===== src/rtl/noc_pkg.sv =====
// Shared NoC router definitions: port indices, one-hot directions,
// and flit destination field extraction.
package noc_pkg;

    typedef enum logic [2:0] {
        P_N = 3'd0,
        P_S = 3'd1,
        P_E = 3'd2,
        P_W = 3'd3,
        P_L = 3'd4
    } port_e;

    localparam logic [4:0] DIR_NONE = 5'b00000;
    localparam logic [4:0] DIR_N    = 5'b00001;
    localparam logic [4:0] DIR_S    = 5'b00010;
    localparam logic [4:0] DIR_E    = 5'b00100;
    localparam logic [4:0] DIR_W    = 5'b01000;
    localparam logic [4:0] DIR_L    = 5'b10000;

    // Flits are zero-extended to 64 bits; coordinates up to 16 bits wide.
    function automatic logic [15:0] dest_x(input logic [63:0] flit,
                                           input int unsigned cw);
        logic [63:0] mask;
        mask = (64'd1 << cw) - 64'd1;
        return 16'((flit >> cw) & mask);
    endfunction

    function automatic logic [15:0] dest_y(input logic [63:0] flit,
                                           input int unsigned cw);
        logic [63:0] mask;
        mask = (64'd1 << cw) - 64'd1;
        return 16'(flit & mask);
    endfunction

endpackage


===== src/rtl/xy_route_calc.sv =====
// Dimension-ordered XY routing: resolve X first, then Y, else eject locally.
module xy_route_calc
    import noc_pkg::*;
#(
    parameter int CW = 2
) (
    input  logic [CW-1:0] dx,
    input  logic [CW-1:0] dy,
    input  logic [CW-1:0] cx,
    input  logic [CW-1:0] cy,
    output logic [4:0]    dir
);

    always_comb begin
        dir = DIR_L;
        priority case (1'b1)
            (dx > cx): dir = DIR_E;
            (dx < cx): dir = DIR_W;
            (dy > cy): dir = DIR_N;
            (dy < cy): dir = DIR_S;
            default:   dir = DIR_L;
        endcase
    end

endmodule


===== src/rtl/noc_input_port.sv =====
// Router input port: flit FIFO feeding a head register with a
// registered one-hot XY route request toward the switch arbiter.
module noc_input_port
    import noc_pkg::*;
#(
    parameter int FLIT_W = 32,
    parameter int CW     = 2,
    parameter int DEPTH  = 4,
    parameter int CUR_X  = 0,
    parameter int CUR_Y  = 0
) (
    input  logic              clk,
    input  logic              rst,
    input  logic [FLIT_W-1:0] flit_i,
    input  logic              valid_i,
    output logic              ready_o,
    output logic [4:0]        req_port_addr_o,
    input  logic              grant_i,
    output logic [FLIT_W-1:0] flit_o
);

    localparam int PW = $clog2(DEPTH);
    localparam logic [PW:0]   FULL = (PW+1)'(DEPTH);
    localparam logic [CW-1:0] CX = CW'(CUR_X);
    localparam logic [CW-1:0] CY = CW'(CUR_Y);

    logic [FLIT_W-1:0] mem [DEPTH];
    logic [PW-1:0]     wr_ptr;
    logic [PW-1:0]     rd_ptr;
    logic [PW:0]       count;
    logic              head_valid;
    logic [FLIT_W-1:0] head_flit;
    logic [4:0]        head_req;

    logic              push;
    logic              pop;
    logic              load;
    logic [FLIT_W-1:0] fifo_out;
    logic [CW-1:0]     dx;
    logic [CW-1:0]     dy;
    logic [4:0]        route;

    assign ready_o  = !rst && (count < FULL);
    assign push     = valid_i && ready_o;
    assign pop      = grant_i && (head_req != DIR_NONE);
    assign load     = (!head_valid || pop) && (count != '0);
    assign fifo_out = mem[rd_ptr];
    assign dx       = CW'(dest_x(64'(fifo_out), CW));
    assign dy       = CW'(dest_y(64'(fifo_out), CW));

    assign req_port_addr_o = head_req;
    assign flit_o          = head_flit;

    // Route is computed on the FIFO output so it registers with the flit.
    xy_route_calc #(.CW(CW)) u_route (
        .dx (dx),
        .dy (dy),
        .cx (CX),
        .cy (CY),
        .dir(route)
    );

    always_ff @(posedge clk) begin
        if (push) begin
            mem[wr_ptr] <= flit_i;
        end
    end

    always_ff @(posedge clk) begin
        if (rst) begin
            wr_ptr     <= '0;
            rd_ptr     <= '0;
            count      <= '0;
            head_valid <= 1'b0;
            head_flit  <= '0;
            head_req   <= DIR_NONE;
        end else begin
            if (push) begin
                wr_ptr <= wr_ptr + 1'b1;
            end
            unique case ({push, load})
                2'b10:   count <= count + 1'b1;
                2'b01:   count <= count - 1'b1;
                default: count <= count;
            endcase
            if (load) begin
                rd_ptr     <= rd_ptr + 1'b1;
                head_valid <= 1'b1;
                head_flit  <= fifo_out;
                head_req   <= route;
            end else if (pop) begin
                head_valid <= 1'b0;
                head_req   <= DIR_NONE;
            end
        end
    end

endmodule


===== config.mk =====
export PLATFORM = ihp-sg13g2
export DESIGN_NAME = noc_input_port
export DESIGN_NICKNAME = d
export VERILOG_FILES = /design/src/rtl/noc_pkg.sv /design/src/rtl/xy_route_calc.sv /design/src/rtl/noc_input_port.sv
export SDC_FILE = /design/constraint.sdc
export NUM_CORES = 1
export LEC_CHECK = 0
export BUFFER_PORTS_ARGS = -buffer_cell sg13g2_buf_2
export CELL_PAD_IN_SITES_DETAIL_PLACEMENT = 2
export CELL_PAD_IN_SITES_GLOBAL_PLACEMENT = 2
export CORE_UTILIZATION = 40
export CTS_CLUSTER_DIAMETER = 60
export DETAILED_ROUTE_END_ITERATION = 8
export GPL_TIMING_DRIVEN = 0
export MAX_ROUTING_LAYER = Metal4
export PLACE_DENSITY_LB_ADDON = 0.1
export SLEW_MARGIN = 20
export SYNTH_ARGS = -nofsm -noshare
export SYNTH_HDL_FRONTEND = slang
export SYNTH_SLANG_ARGS = --single-unit

===== constraint.sdc =====
create_clock -name clk -period 3.14 [get_ports clk]
set_clock_uncertainty 0.05 [all_clocks]
set_input_delay 0.628 -clock clk [delete_from_list [all_inputs] [get_ports clk]]
set_output_delay 0.628 -clock clk [all_outputs]
set_load 0.02 [all_outputs]

==> summary.md, run 1 <==
| Metric | Value |
|---|---|
| Nets | `890` |
| Cell Area, Synth | `14000 um2` |
| Slew @ Worst Pin | `578 ps` |
| IO Count | `74` |
| Max Root-Sink Buffers | `3` |
| RSZ-0062 raised after global routing | `no` |
| Max Slew Vio Count | `0` |
| Arr. time, crit path | `1550 ps` |
| Syn avg cell area | `26.4 um2` |
| Lkg Pwr | `1160 nW` |
| Ys flop type | `dfrbpq_1` |
| Largest family of logic cells by synthesized area | `multiplexers` |
| Register area share after synthesis | `60.5%` |
| XOR/XNOR share of the synthesized area | `0.518%` |
| Hold EP | `flit_o[1]` |
| Startpoint types | `input pin` |
| Die Y-Extent | `222 um` |
| Final TNS setup | `0 ps` |
| Critical Path, Cell by Cell | `buf_4, buf_2, buf_1, buf_1, buf_1, nor2_1, buf_2` |
| Critical path's top delay family | `buffers and inverters` |
| Area delta synth->final | `26.3%` |
| Core footprint | `34600 um2` |
| Outcome | `finished, violations left` |
| Vias in the first global route | `5546` |
| Seq cells post-synth | `173` |
| Via count | `4822` |
| Post-synthesis simple-gate area fraction | `5.63%` |
| Post-synthesis mux area share | `25.4%` |
| Tightest Hold Check Type | `reg2reg` |
| Register-to-register setup slack | `1030 ps` |
| Row cnt | `49` |
| Final Cycle Share | `71.0%` |
| First-pass GRT wire length | `43600 um` |
| Setup Crit Path Kind | `in2out` |
| Crit path launch | `rst` |
| Final wirelength | `28600 um` |
| Synth unique cells | `28` |
| Worst skew pair latency | `370 ps` |
| Max Freq | `0.449 GHz` |
| Post-Syn Instances | `530` |
| Most instantiated cells after synthesis | `173 x dfrbpq_1, 129 x mux2_1, 66 x nand2_1` |
| Cell count along the critical path | `7` |
| Vias per cell | `5.57` |
| Max-fanout violation count | `1` |
| Share of post-route cells with drive strength above 1 | `18.3%` |
| Total CTS buffers | `49` |
| CTS root buf | `buf_8` |
| Placed wire-length estimate | `21800 um` |
| DP Area | `16100 um2` |
| Warnings, synthesis | `1` |
| Fin area | `17700 um2` |
| Pre-antenna DRT Iters | `4` |
| Top cell type's share of synthesized area | `60.5%` |
| Clock sink total | `173` |
| Post-cts sizing count | `0` |
| Post-DR wirelength/cell | `33.1 um` |
| Remaining antenna violation count after routing | `0` |
| Peak supply drop | `10.9 mV` |
| Die Area | `49300 um2` |
| Hold Crit Depth | `2` |
| Setup bufs post-CTS | `0` |
| Antenna violations before repair | `0` |
| Slowest cell on crit path | `buf_1` |
| Final hold slack | `243 ps` |
| Crit path largest cell delay | `220 ps` |
| Initial Utilization | `40.5%` |
| Worst-case reg-to-reg path depth | `8` |
| Worst-path clk slew | `30 ps` |
| Max-cap viol count | `0` |
| Crit path buf inv count | `6` |
| Hold buffers post-CTS | `0` |
| Total global routing overflow | `0` |
| Largest net degree at the start of global routing | `17` |
| Pwr dens | `425 nW/um2` |
| Min-delay src | `flit_o[1]` |
| Required time worst endpoint | `2460 ps` |
| Initial DRC count | `114` |
| Endpoints failing setup | `0` |
| H-tree depth | `5` |
| Worst r2r dst | `flit_o[29]` |
| Post-route minimum period | `2230 ps` |
| N_diodes | `0` |
| Final RePlAce weighted congestion | `0.577` |
| DRC | `0` |
| Port bufs | `70` |
| Most used cell, CP | `buf_1` |
| Final hold violation count | `0` |
| Most common cell in the netlist | `dfrbpq_1` |
| CP Capture Type | `output pin` |
| CTS tree | `built` |
| Compound-Gate Fraction of Synth Area | `3.21%` |
| Well tap count | `0` |
| Power Total | `7.51 mW` |
| Cells taking the most area after synthesis | `dfrbpq_1 61%, mux2_1 17%, mux4_1 8.7%` |
| CP Max Fanout | `8` |
| Total track usage | `10.9%` |
| Failing checks | `fanout limit` |
| Die W | `222 um` |
| Max-Slew Margin vs Limit | `77.0%` |
| Area leader, netlist | `dfrbpq_1` |
[worst reg2reg max path, stage delays in order (launching register included)]
cell	delay [ps]
dfrbpq_1	170
buf_2	150
buf_4	160
buf_1	350
buf_4	230
buf_1	390
mux4_1	350
nand2_1	60
a21oi_1	70
[worst max path at each step]
stage | to | slack [ps]
after CTS | ready_o | 880
after floorplan | ready_o | 1340
after global routing | ready_o | 820
final | ready_o | 910
after detailed placement | mem[0][30] | 670
after global placement | ready_o | 1150
[report_power, final]
group	internal (mW)	switching (mW)
Combinational	0.671	0.589
Sequential	3.79	0.210
Clock	1.52	0.726
Total	5.98	1.53
[per-layer routing]
layer / wire length (um) / track usage, % / share of wire, % / up-vias
Metal4: 86 / 0 / 0.30 / 0
Metal1: - / - / - / 2554
Metal3: 12400 / 12.4 / 43 / 15
Metal5: 0 / - / 0 / -
Metal2: 16100 / 19.9 / 56 / 2253
[layout make-up]
type,instances,area (um2)
buffer,42,630
timing repair buffer,100,853
clock inverter,13,70.8
multi-input combinational,310,4870
inverter,3,16.3
fill,2005,16900
tie,175,1270
clock buffer,49,1500
sequential,173,8480
[state kept, by name, indices dropped and copies added, names as in the netlist, named ones only]
signal           flops
count                3
wr_ptr               2
head_valid           1
mem                128
flit_o              32
rd_ptr               2
req_port_addr_o      3
[layout by cell type (no fill, tap or decap), types with 7 or more instances in the layout]
cell type	instances
tiehi	173
nand2_1	66
buf_8	46
inv_1	16
buf_1	38
dfrbpq_1	173
mux4_1	32
mux2_1	129
buf_2	83
buf_16	17
a21oi_1	39
buf_4	7
nor2_1	13
[logic make-up (layout without fill, tap and decap cells)]
group,after synthesis,in the layout
other cells,2,175
xor+xnor,5,5
buf+inv,45,207
mux,161,161
compound gates,48,48
simple gates,96,96
flops,173,173
[per-stage QoR]
step	instances	setup slack [ps]	util [%]
6_report	865	912	51.2
5_1_grt	865	820	51.2
4_1_cts	865	882	51.2
3_5_place_dp	803	667	46.6
3_3_place_gp	773	1150	46.0
2_1_floorplan	703	1340	-
Note: power is estimated with default switching activity, not from simulation.
==> run 2, diff against run 1 <==
==> constraint.sdc (replaced) <==
create_clock -name clk -period 2 [get_ports clk]
set_clock_uncertainty 0.05 [all_clocks]
set_input_delay 0.4 -clock clk [delete_from_list [all_inputs] [get_ports clk]]
set_output_delay 0.4 -clock clk [all_outputs]
set_load 0.02 [all_outputs]
==> run 2 against run 1 <==
The run still ends with fanout limit unresolved. Worst setup slack got worse by 730 ps. Clock-buffer cell count is the same. Global-route usage unchanged. Hold slack worse by 47 ps. Critical endpoint is now mem[2][6]. Largest cell class unchanged.
==> summary.md, run 2 (synthesis results as in run 1) <==
| Metric | Value |
|---|---|
| CP Capture Type | `flip-flop (was output pin)` |
| DP Area | `16100 um2 (unchanged)` |
| Max-Slew Margin vs Limit | `77.8% (was 77.0%)` |
| Setup ws final | `179 ps (was 912 ps)` |
| Clock sink total | `173 (unchanged)` |
| Hold buffers post-CTS | `0 (unchanged)` |
| Antenna violations before repair | `0 (unchanged)` |
| Top reg by flops | `mem (unchanged)` |
| Total CTS buffers | `49 (unchanged)` |
| Most used cell, CP | `buf_8 (was buf_1)` |
| Total track usage | `10.9% (unchanged)` |
| Hold EP | `mem[3][5] (was flit_o[1])` |
| Min-delay src | `flit_i[5] (was flit_o[1])` |
| Vias in the first global route | `5546 (unchanged)` |
| DRC | `0 (unchanged)` |
| Setup Crit Path Kind | `reg2reg (was in2out)` |
| Remaining antenna violation count after routing | `0 (unchanged)` |
| Vias per cell | `5.56 (was 5.57)` |
| Die W | `222 um (unchanged)` |
| Row cnt | `49 (unchanged)` |
| Fin area | `17800 um2 (was 17700 um2)` |
| Final wirelength | `28700 um (was 28600 um)` |
| Final Cycle Share | `91.1%` |
| Total global routing overflow | `0 (unchanged)` |
| Placed wire-length estimate | `21800 um (unchanged)` |
| Max Freq | `0.549 GHz` |
| Slowest cell on crit path | `nor4_2 (was buf_1)` |
| H-tree depth | `5 (unchanged)` |
| Final RePlAce weighted congestion | `0.577 (unchanged)` |
| Post-route minimum period | `1820 ps` |
| Tightest Hold Check Type | `in2reg (was reg2reg)` |
| CTS root buf | `buf_8 (unchanged)` |
| Worst skew pair latency | `370 ps (about the same)` |
| CTS tree | `built (unchanged)` |
| CP Max Fanout | `8 (unchanged)` |
| Reg-to-Reg Start | `count[2]` |
| Max-cap viol count | `0 (unchanged)` |
| Crit path launch | `count[2] (was rst)` |
| Initial Utilization | `40.5% (unchanged)` |
| Max-fanout violation count | `1 (unchanged)` |
| Post-DR wirelength/cell | `33.0 um (was 33.1 um)` |
| Failing checks | `fanout limit (unchanged)` |
| Fin util | `51.3% (was 51.2%)` |
| Worst-case reg-to-reg path depth | `7 (was 8)` |
| Core footprint | `34600 um2 (unchanged)` |
| Max Root-Sink Buffers | `3 (unchanged)` |
| Final hold violation count | `0 (unchanged)` |
| IO Count | `74 (unchanged)` |
| Nets | `893 (was 890)` |
| Max reg flops | `128 (unchanged)` |
| Required time worst endpoint | `2200 ps (was 2460 ps)` |
| Area delta synth->final | `26.7% (was 26.3%)` |
| Worst r2r dst | `mem[2][6] (was flit_o[29])` |
| Via count | `4822 (unchanged)` |
| Worst-path clk slew | `30 ps (about the same)` |
| Die Area | `49300 um2 (unchanged)` |
| Port bufs | `70 (unchanged)` |
| Die Y-Extent | `222 um (unchanged)` |
| Pre-antenna DRT Iters | `4 (unchanged)` |
| Largest net degree at the start of global routing | `17 (unchanged)` |
| Share of post-route cells with drive strength above 1 | `18.8% (was 18.3%)` |
| Peak supply drop | `17.2 mV (was 10.9 mV)` |
| RSZ-0062 raised after global routing | `no (unchanged)` |
| Startpoint types | `flip-flop (was input pin)` |
| DP Worst Slack | `-245 ps (was 667 ps)` |
| Hold Crit Depth | `2 (unchanged)` |
| Well tap count | `0 (unchanged)` |
| Power Total | `11.8 mW (was 7.51 mW)` |
| Outcome | `finished, violations left (unchanged)` |
| Crit path largest cell delay | `430 ps (was 220 ps)` |
| Pwr dens | `664 nW/um2 (was 425 nW/um2)` |
| Slew @ Worst Pin | `555 ps (was 578 ps)` |
| First-pass GRT wire length | `43600 um (unchanged)` |
| Endpoints failing setup | `0 (unchanged)` |
| Lkg Pwr | `1160 nW (about the same)` |
| N_diodes | `0 (unchanged)` |
| Max Slew Vio Count | `0 (unchanged)` |
| Final hold slack | `196 ps (was 243 ps)` |
| Arr. time, crit path | `2020 ps (was 1550 ps)` |
| Initial DRC count | `152 (was 114)` |
| Most frequent cells in the layout | `173 x dfrbpq_1, 173 x tiehi, 129 x mux2_1 (unchanged)` |
| Critical Path, Cell by Cell | `buf_16, nand2b_2, buf_8, nor4_2, buf_8, buf_1, mux2_1 (was buf_4, buf_2, buf_1, buf_1, buf_1, nor2_1, buf_2)` |
| Register-to-register setup slack | `180 ps (was 1030 ps)` |
-- run 2: how the worst max path moves through the flow --
stage                       endpoint  depth (start not counted)
after floorplan            mem[0][0]                          5
after global placement     mem[0][6]                          5
after detailed placement  mem[0][30]                          7
final                      mem[2][6]                          7
after CTS                 flit_o[29]                          8
after global routing      mem[1][20]                          7
-- run 2: cell type report --
type                    count  area, um2
fillers                  2001      16800
multi-input cells         310       4870
inverters                   3       16.3
flip-flops and latches    173       8480
clock inverters            13       70.8
tie cells                 175       1270
plain buffers              42        630
clock buffers              49       1500
repair buffers            103        913
-- run 2: worst max-delay path: cells and delay by family (launching register included) --
family,cells,cell delay (ps)
buffers and inverters,4,670
DFF,1,200
muxes,1,240
and+or+nand+nor,2,540
-- run 2: layer usage --
layer | wire, um | vias to the layer above | GRT usage (%)
Metal3 | 12400 | 13 | 12.4
Metal5 | 0 | - | -
Metal1 | - | 2559 | -
Metal2 | 16100 | 2250 | 19.9
Metal4 | 85 | 0 | 0
-- run 2: repair_timing --
action / CTS / global route
endpoints found under the setup margin: 16 / 15
gates cloned: 0 / 0
setup buffers: 0 / 3
gates resized for setup: 2 / 1
pin swaps: 0 / 1
-- run 2: stage by stage --
step,std cells,TNS (ps)
2_1_floorplan,703,0
3_3_place_gp,773,0
3_5_place_dp,803,-6600
4_1_cts,865,0
5_1_grt,868,0
6_report,868,0
-- run 2: power breakdown --
group	internal, mW	switching, mW	total (mW)
clock network	2.39	1.14	3.53
logic	1.06	0.928	1.99
registers	5.95	0.330	6.28
total	9.40	2.40	11.8
==> run 3, diff against run 2 <==
--- a/config.mk
+++ b/config.mk
@@ -5,7 +5,7 @@
 export SDC_FILE = /design/constraint.sdc
 export NUM_CORES = 1
 export LEC_CHECK = 0
-export BUFFER_PORTS_ARGS = -buffer_cell sg13g2_buf_2
+export BUFFER_PORTS_ARGS = -buffer_cell sg13g2_buf_1
 export CELL_PAD_IN_SITES_DETAIL_PLACEMENT = 2
 export CELL_PAD_IN_SITES_GLOBAL_PLACEMENT = 2
 export CORE_UTILIZATION = 40
==> run 3 against run 2 <==
Clock-buffer cell count is the same. Sequential share of layout area grew 0.49 points. Design area shrank 1.0%. First-iteration DRC count shrank 18%. Via count shrank 0.66%. Total power shrank 0.60%. Critical path depth is the same. Register-to-register slack lost 20 ps. The run still ends with fanout limit unresolved. Global-route usage shrank 0.14 points. Wire length shrank 2.0%. Worst setup slack lost 23 ps.
==> summary.md, run 3 (synthesis results as in run 1) <==
| Metric | Value |
|---|---|
| Outcome | `finished, violations left (unchanged)` |
| Failing checks | `fanout limit (unchanged)` |
| Vias in the first global route | `5721 (was 5546)` |
| Worst r2r dst | `mem[0][29] (was mem[2][6])` |
| Final hold violation count | `0 (unchanged)` |
| Final wirelength | `28100 um (was 28700 um)` |
| Max-Slew Margin vs Limit | `78.6% (was 77.8%)` |
| DRC | `0 (unchanged)` |
| Pre-antenna DRT Iters | `4 (unchanged)` |
| Metal3 WL | `12200 um (was 12400 um)` |
| Crit path largest cell delay | `410 ps (was 430 ps)` |
| Slowest cell on crit path | `nor4_2 (unchanged)` |
| Final Cycle Share | `92.2% (was 91.1%)` |
| Worst-case reg-to-reg path depth | `7 (unchanged)` |
| Top reg by flops | `mem (unchanged)` |
| Slew @ Worst Pin | `536 ps (was 555 ps)` |
| DP Worst Slack | `-240 ps (was -245 ps)` |
| Vias per cell | `5.54 (was 5.56)` |
| Initial Utilization | `40.5% (unchanged)` |
| Area delta synth->final | `25.4% (was 26.7%)` |
| Arr. time, crit path | `2050 ps (was 2020 ps)` |
| Lkg Pwr | `1170 nW (was 1160 nW)` |
| Metal2 wire length | `15800 um (was 16100 um)` |
| Cell count along the critical path | `7 (unchanged)` |
| Nets | `890 (was 893)` |
| Fin area | `17600 um2 (was 17800 um2)` |
| Max-cap viol count | `0 (unchanged)` |
| Metal4 routed WL | `108 um (was 85 um)` |
| Max Root-Sink Buffers | `3 (unchanged)` |
| Port bufs | `70 (unchanged)` |
| Post-DR wirelength/cell | `32.5 um (was 33.0 um)` |
| Setup Crit Path Kind | `reg2reg (unchanged)` |
| Pwr dens | `667 nW/um2 (was 664 nW/um2)` |
| Die Area | `49300 um2 (unchanged)` |
| CP Max Fanout | `8 (unchanged)` |
| IO Count | `74 (unchanged)` |
| Most frequent cells in the layout | `173 x dfrbpq_1, 173 x tiehi, 129 x mux2_1 (unchanged)` |
| Reg-to-Reg Start | `count[2] (unchanged)` |
| Share of post-route cells with drive strength above 1 | `10.5% (was 18.8%)` |
| Required time worst endpoint | `2200 ps (about the same)` |
| Worst-path clk slew | `30 ps (about the same)` |
| Register-to-register setup slack | `160 ps (was 180 ps)` |
| Total global routing overflow | `0 (unchanged)` |
| Final hold slack | `217 ps (was 196 ps)` |
| Clock sink total | `173 (unchanged)` |
| Critical path's top delay family | `buffers and inverters (unchanged)` |
| Remaining antenna violation count after routing | `0 (unchanged)` |
| DP Area | `16000 um2 (was 16100 um2)` |
| Most used cell, CP | `buf_8 (unchanged)` |
| N_diodes | `0 (unchanged)` |
| Max Slew Vio Count | `0 (unchanged)` |
| Endpoints failing setup | `0 (unchanged)` |
| Tightest Hold Check Type | `in2reg (unchanged)` |
| Die Y-Extent | `222 um (unchanged)` |
| Hold buffers post-CTS | `0 (unchanged)` |
| Peak supply drop | `9.65 mV (was 17.2 mV)` |
| RSZ-0062 raised after global routing | `no (unchanged)` |
| Crit path launch | `count[2] (unchanged)` |
| First-pass GRT wire length | `43000 um (was 43600 um)` |
| Die W | `222 um (unchanged)` |
| Setup ws final | `155 ps (was 179 ps)` |
| Antenna violations before repair | `0 (unchanged)` |
| CTS root buf | `buf_8 (unchanged)` |
| CP Capture Type | `flip-flop (unchanged)` |
| Startpoint types | `flip-flop (unchanged)` |
| Largest net degree at the start of global routing | `17 (unchanged)` |
| Max-fanout violation count | `1 (unchanged)` |
| Total track usage | `10.8% (was 10.9%)` |
| Worst skew pair latency | `370 ps (about the same)` |
| Final RePlAce weighted congestion | `0.578 (was 0.577)` |
| Max Freq | `0.542 GHz (was 0.549 GHz)` |
| Row cnt | `49 (unchanged)` |
| H-tree depth | `5 (unchanged)` |
| Total CTS buffers | `49 (unchanged)` |
| Worst setup path end | `mem[0][29] (was mem[2][6])` |
| Critical Path, Cell by Cell | `buf_16, nand2b_2, buf_8, nor4_2, buf_8, buf_1, mux2_1 (unchanged)` |
| Post-route minimum period | `1840 ps (was 1820 ps)` |
| Max reg flops | `128 (unchanged)` |
| Initial DRC count | `125 (was 152)` |
| Crit path buf inv count | `4 (unchanged)` |
| Core footprint | `34600 um2 (unchanged)` |
| Well tap count | `0 (unchanged)` |
| Placed wire-length estimate | `21200 um (was 21800 um)` |
| Via count | `4790 (was 4822)` |
| CTS tree | `built (unchanged)` |
==> run 3: cell count changes in the layout (fill, tap and decap cells not counted) <==
cell / delta
buf_1: +69
buf_8: -2
buf_2: -70
==> run 3: area by class of cell <==
class,count,area (um2)
multi-input combinational,310,4870
inverter,3,16.3
clock inverter,13,70.8
clock buffer,49,1500
timing repair buffer,100,731
sequential,173,8480
fill,2010,17000
buffer,42,630
tie,175,1270
==> run 3: metrics by stage <==
stage	total power, mW	instances	setup TNS (ps)	util (%)
finish	11.7	865	0	50.8
global route	12.2	865	0	50.8
CTS	11.8	865	0	50.8
detailed placement	8.26	803	-6910	46.2
global placement	8.09	773	0	45.6
floorplan	7.59	703	0	-
==> run 3: layer usage <==
metal | vias to the layer above | track usage, % | share of wire, %
Metal5 | - | - | 0
Metal1 | 2559 | - | -
Metal2 | 2221 | 19.4 | 56
Metal3 | 10 | 12.4 | 44
Metal4 | 0 | 0 | 0.38
==> run 3: timing repair <==
action,in CTS,in global routing
pin swaps,0,0
setup buffers,0,0
endpoints found under the setup margin,16,15
gates cloned,0,0
gates resized for setup,2,1
==> run 3: power breakdown <==
part           switching (mW)  internal, mW  total (mW)
logic                   0.913          1.01        1.92
clock network            1.14          2.39        3.53
registers               0.322          5.95        6.27
==> run 3: worst reg2reg max path: cells and delay by family (launching register included) <==
family	cells	stage delay, ps
buffers and inverters	4	710
flip-flops	1	200
multiplexers	1	250
AND/OR/NAND/NOR	2	520
==> run 3: how the worst min path moves through the flow <==
stage | start | endpoint | slack (ps) | depth (start not counted)
6_report | flit_i[21] | mem[0][21] | 220 | 2
5_1_grt | flit_i[19] | mem[0][19] | 190 | 2
4_1_cts | flit_i[30] | mem[1][30] | 190 | 2
3_5_place_dp | flit_o[12] | flit_o[12] | 240 | 2
3_3_place_gp | flit_o[1] | flit_o[1] | 230 | 2
2_1_floorplan | mem[1][10] | mem[1][10] | 250 | 1
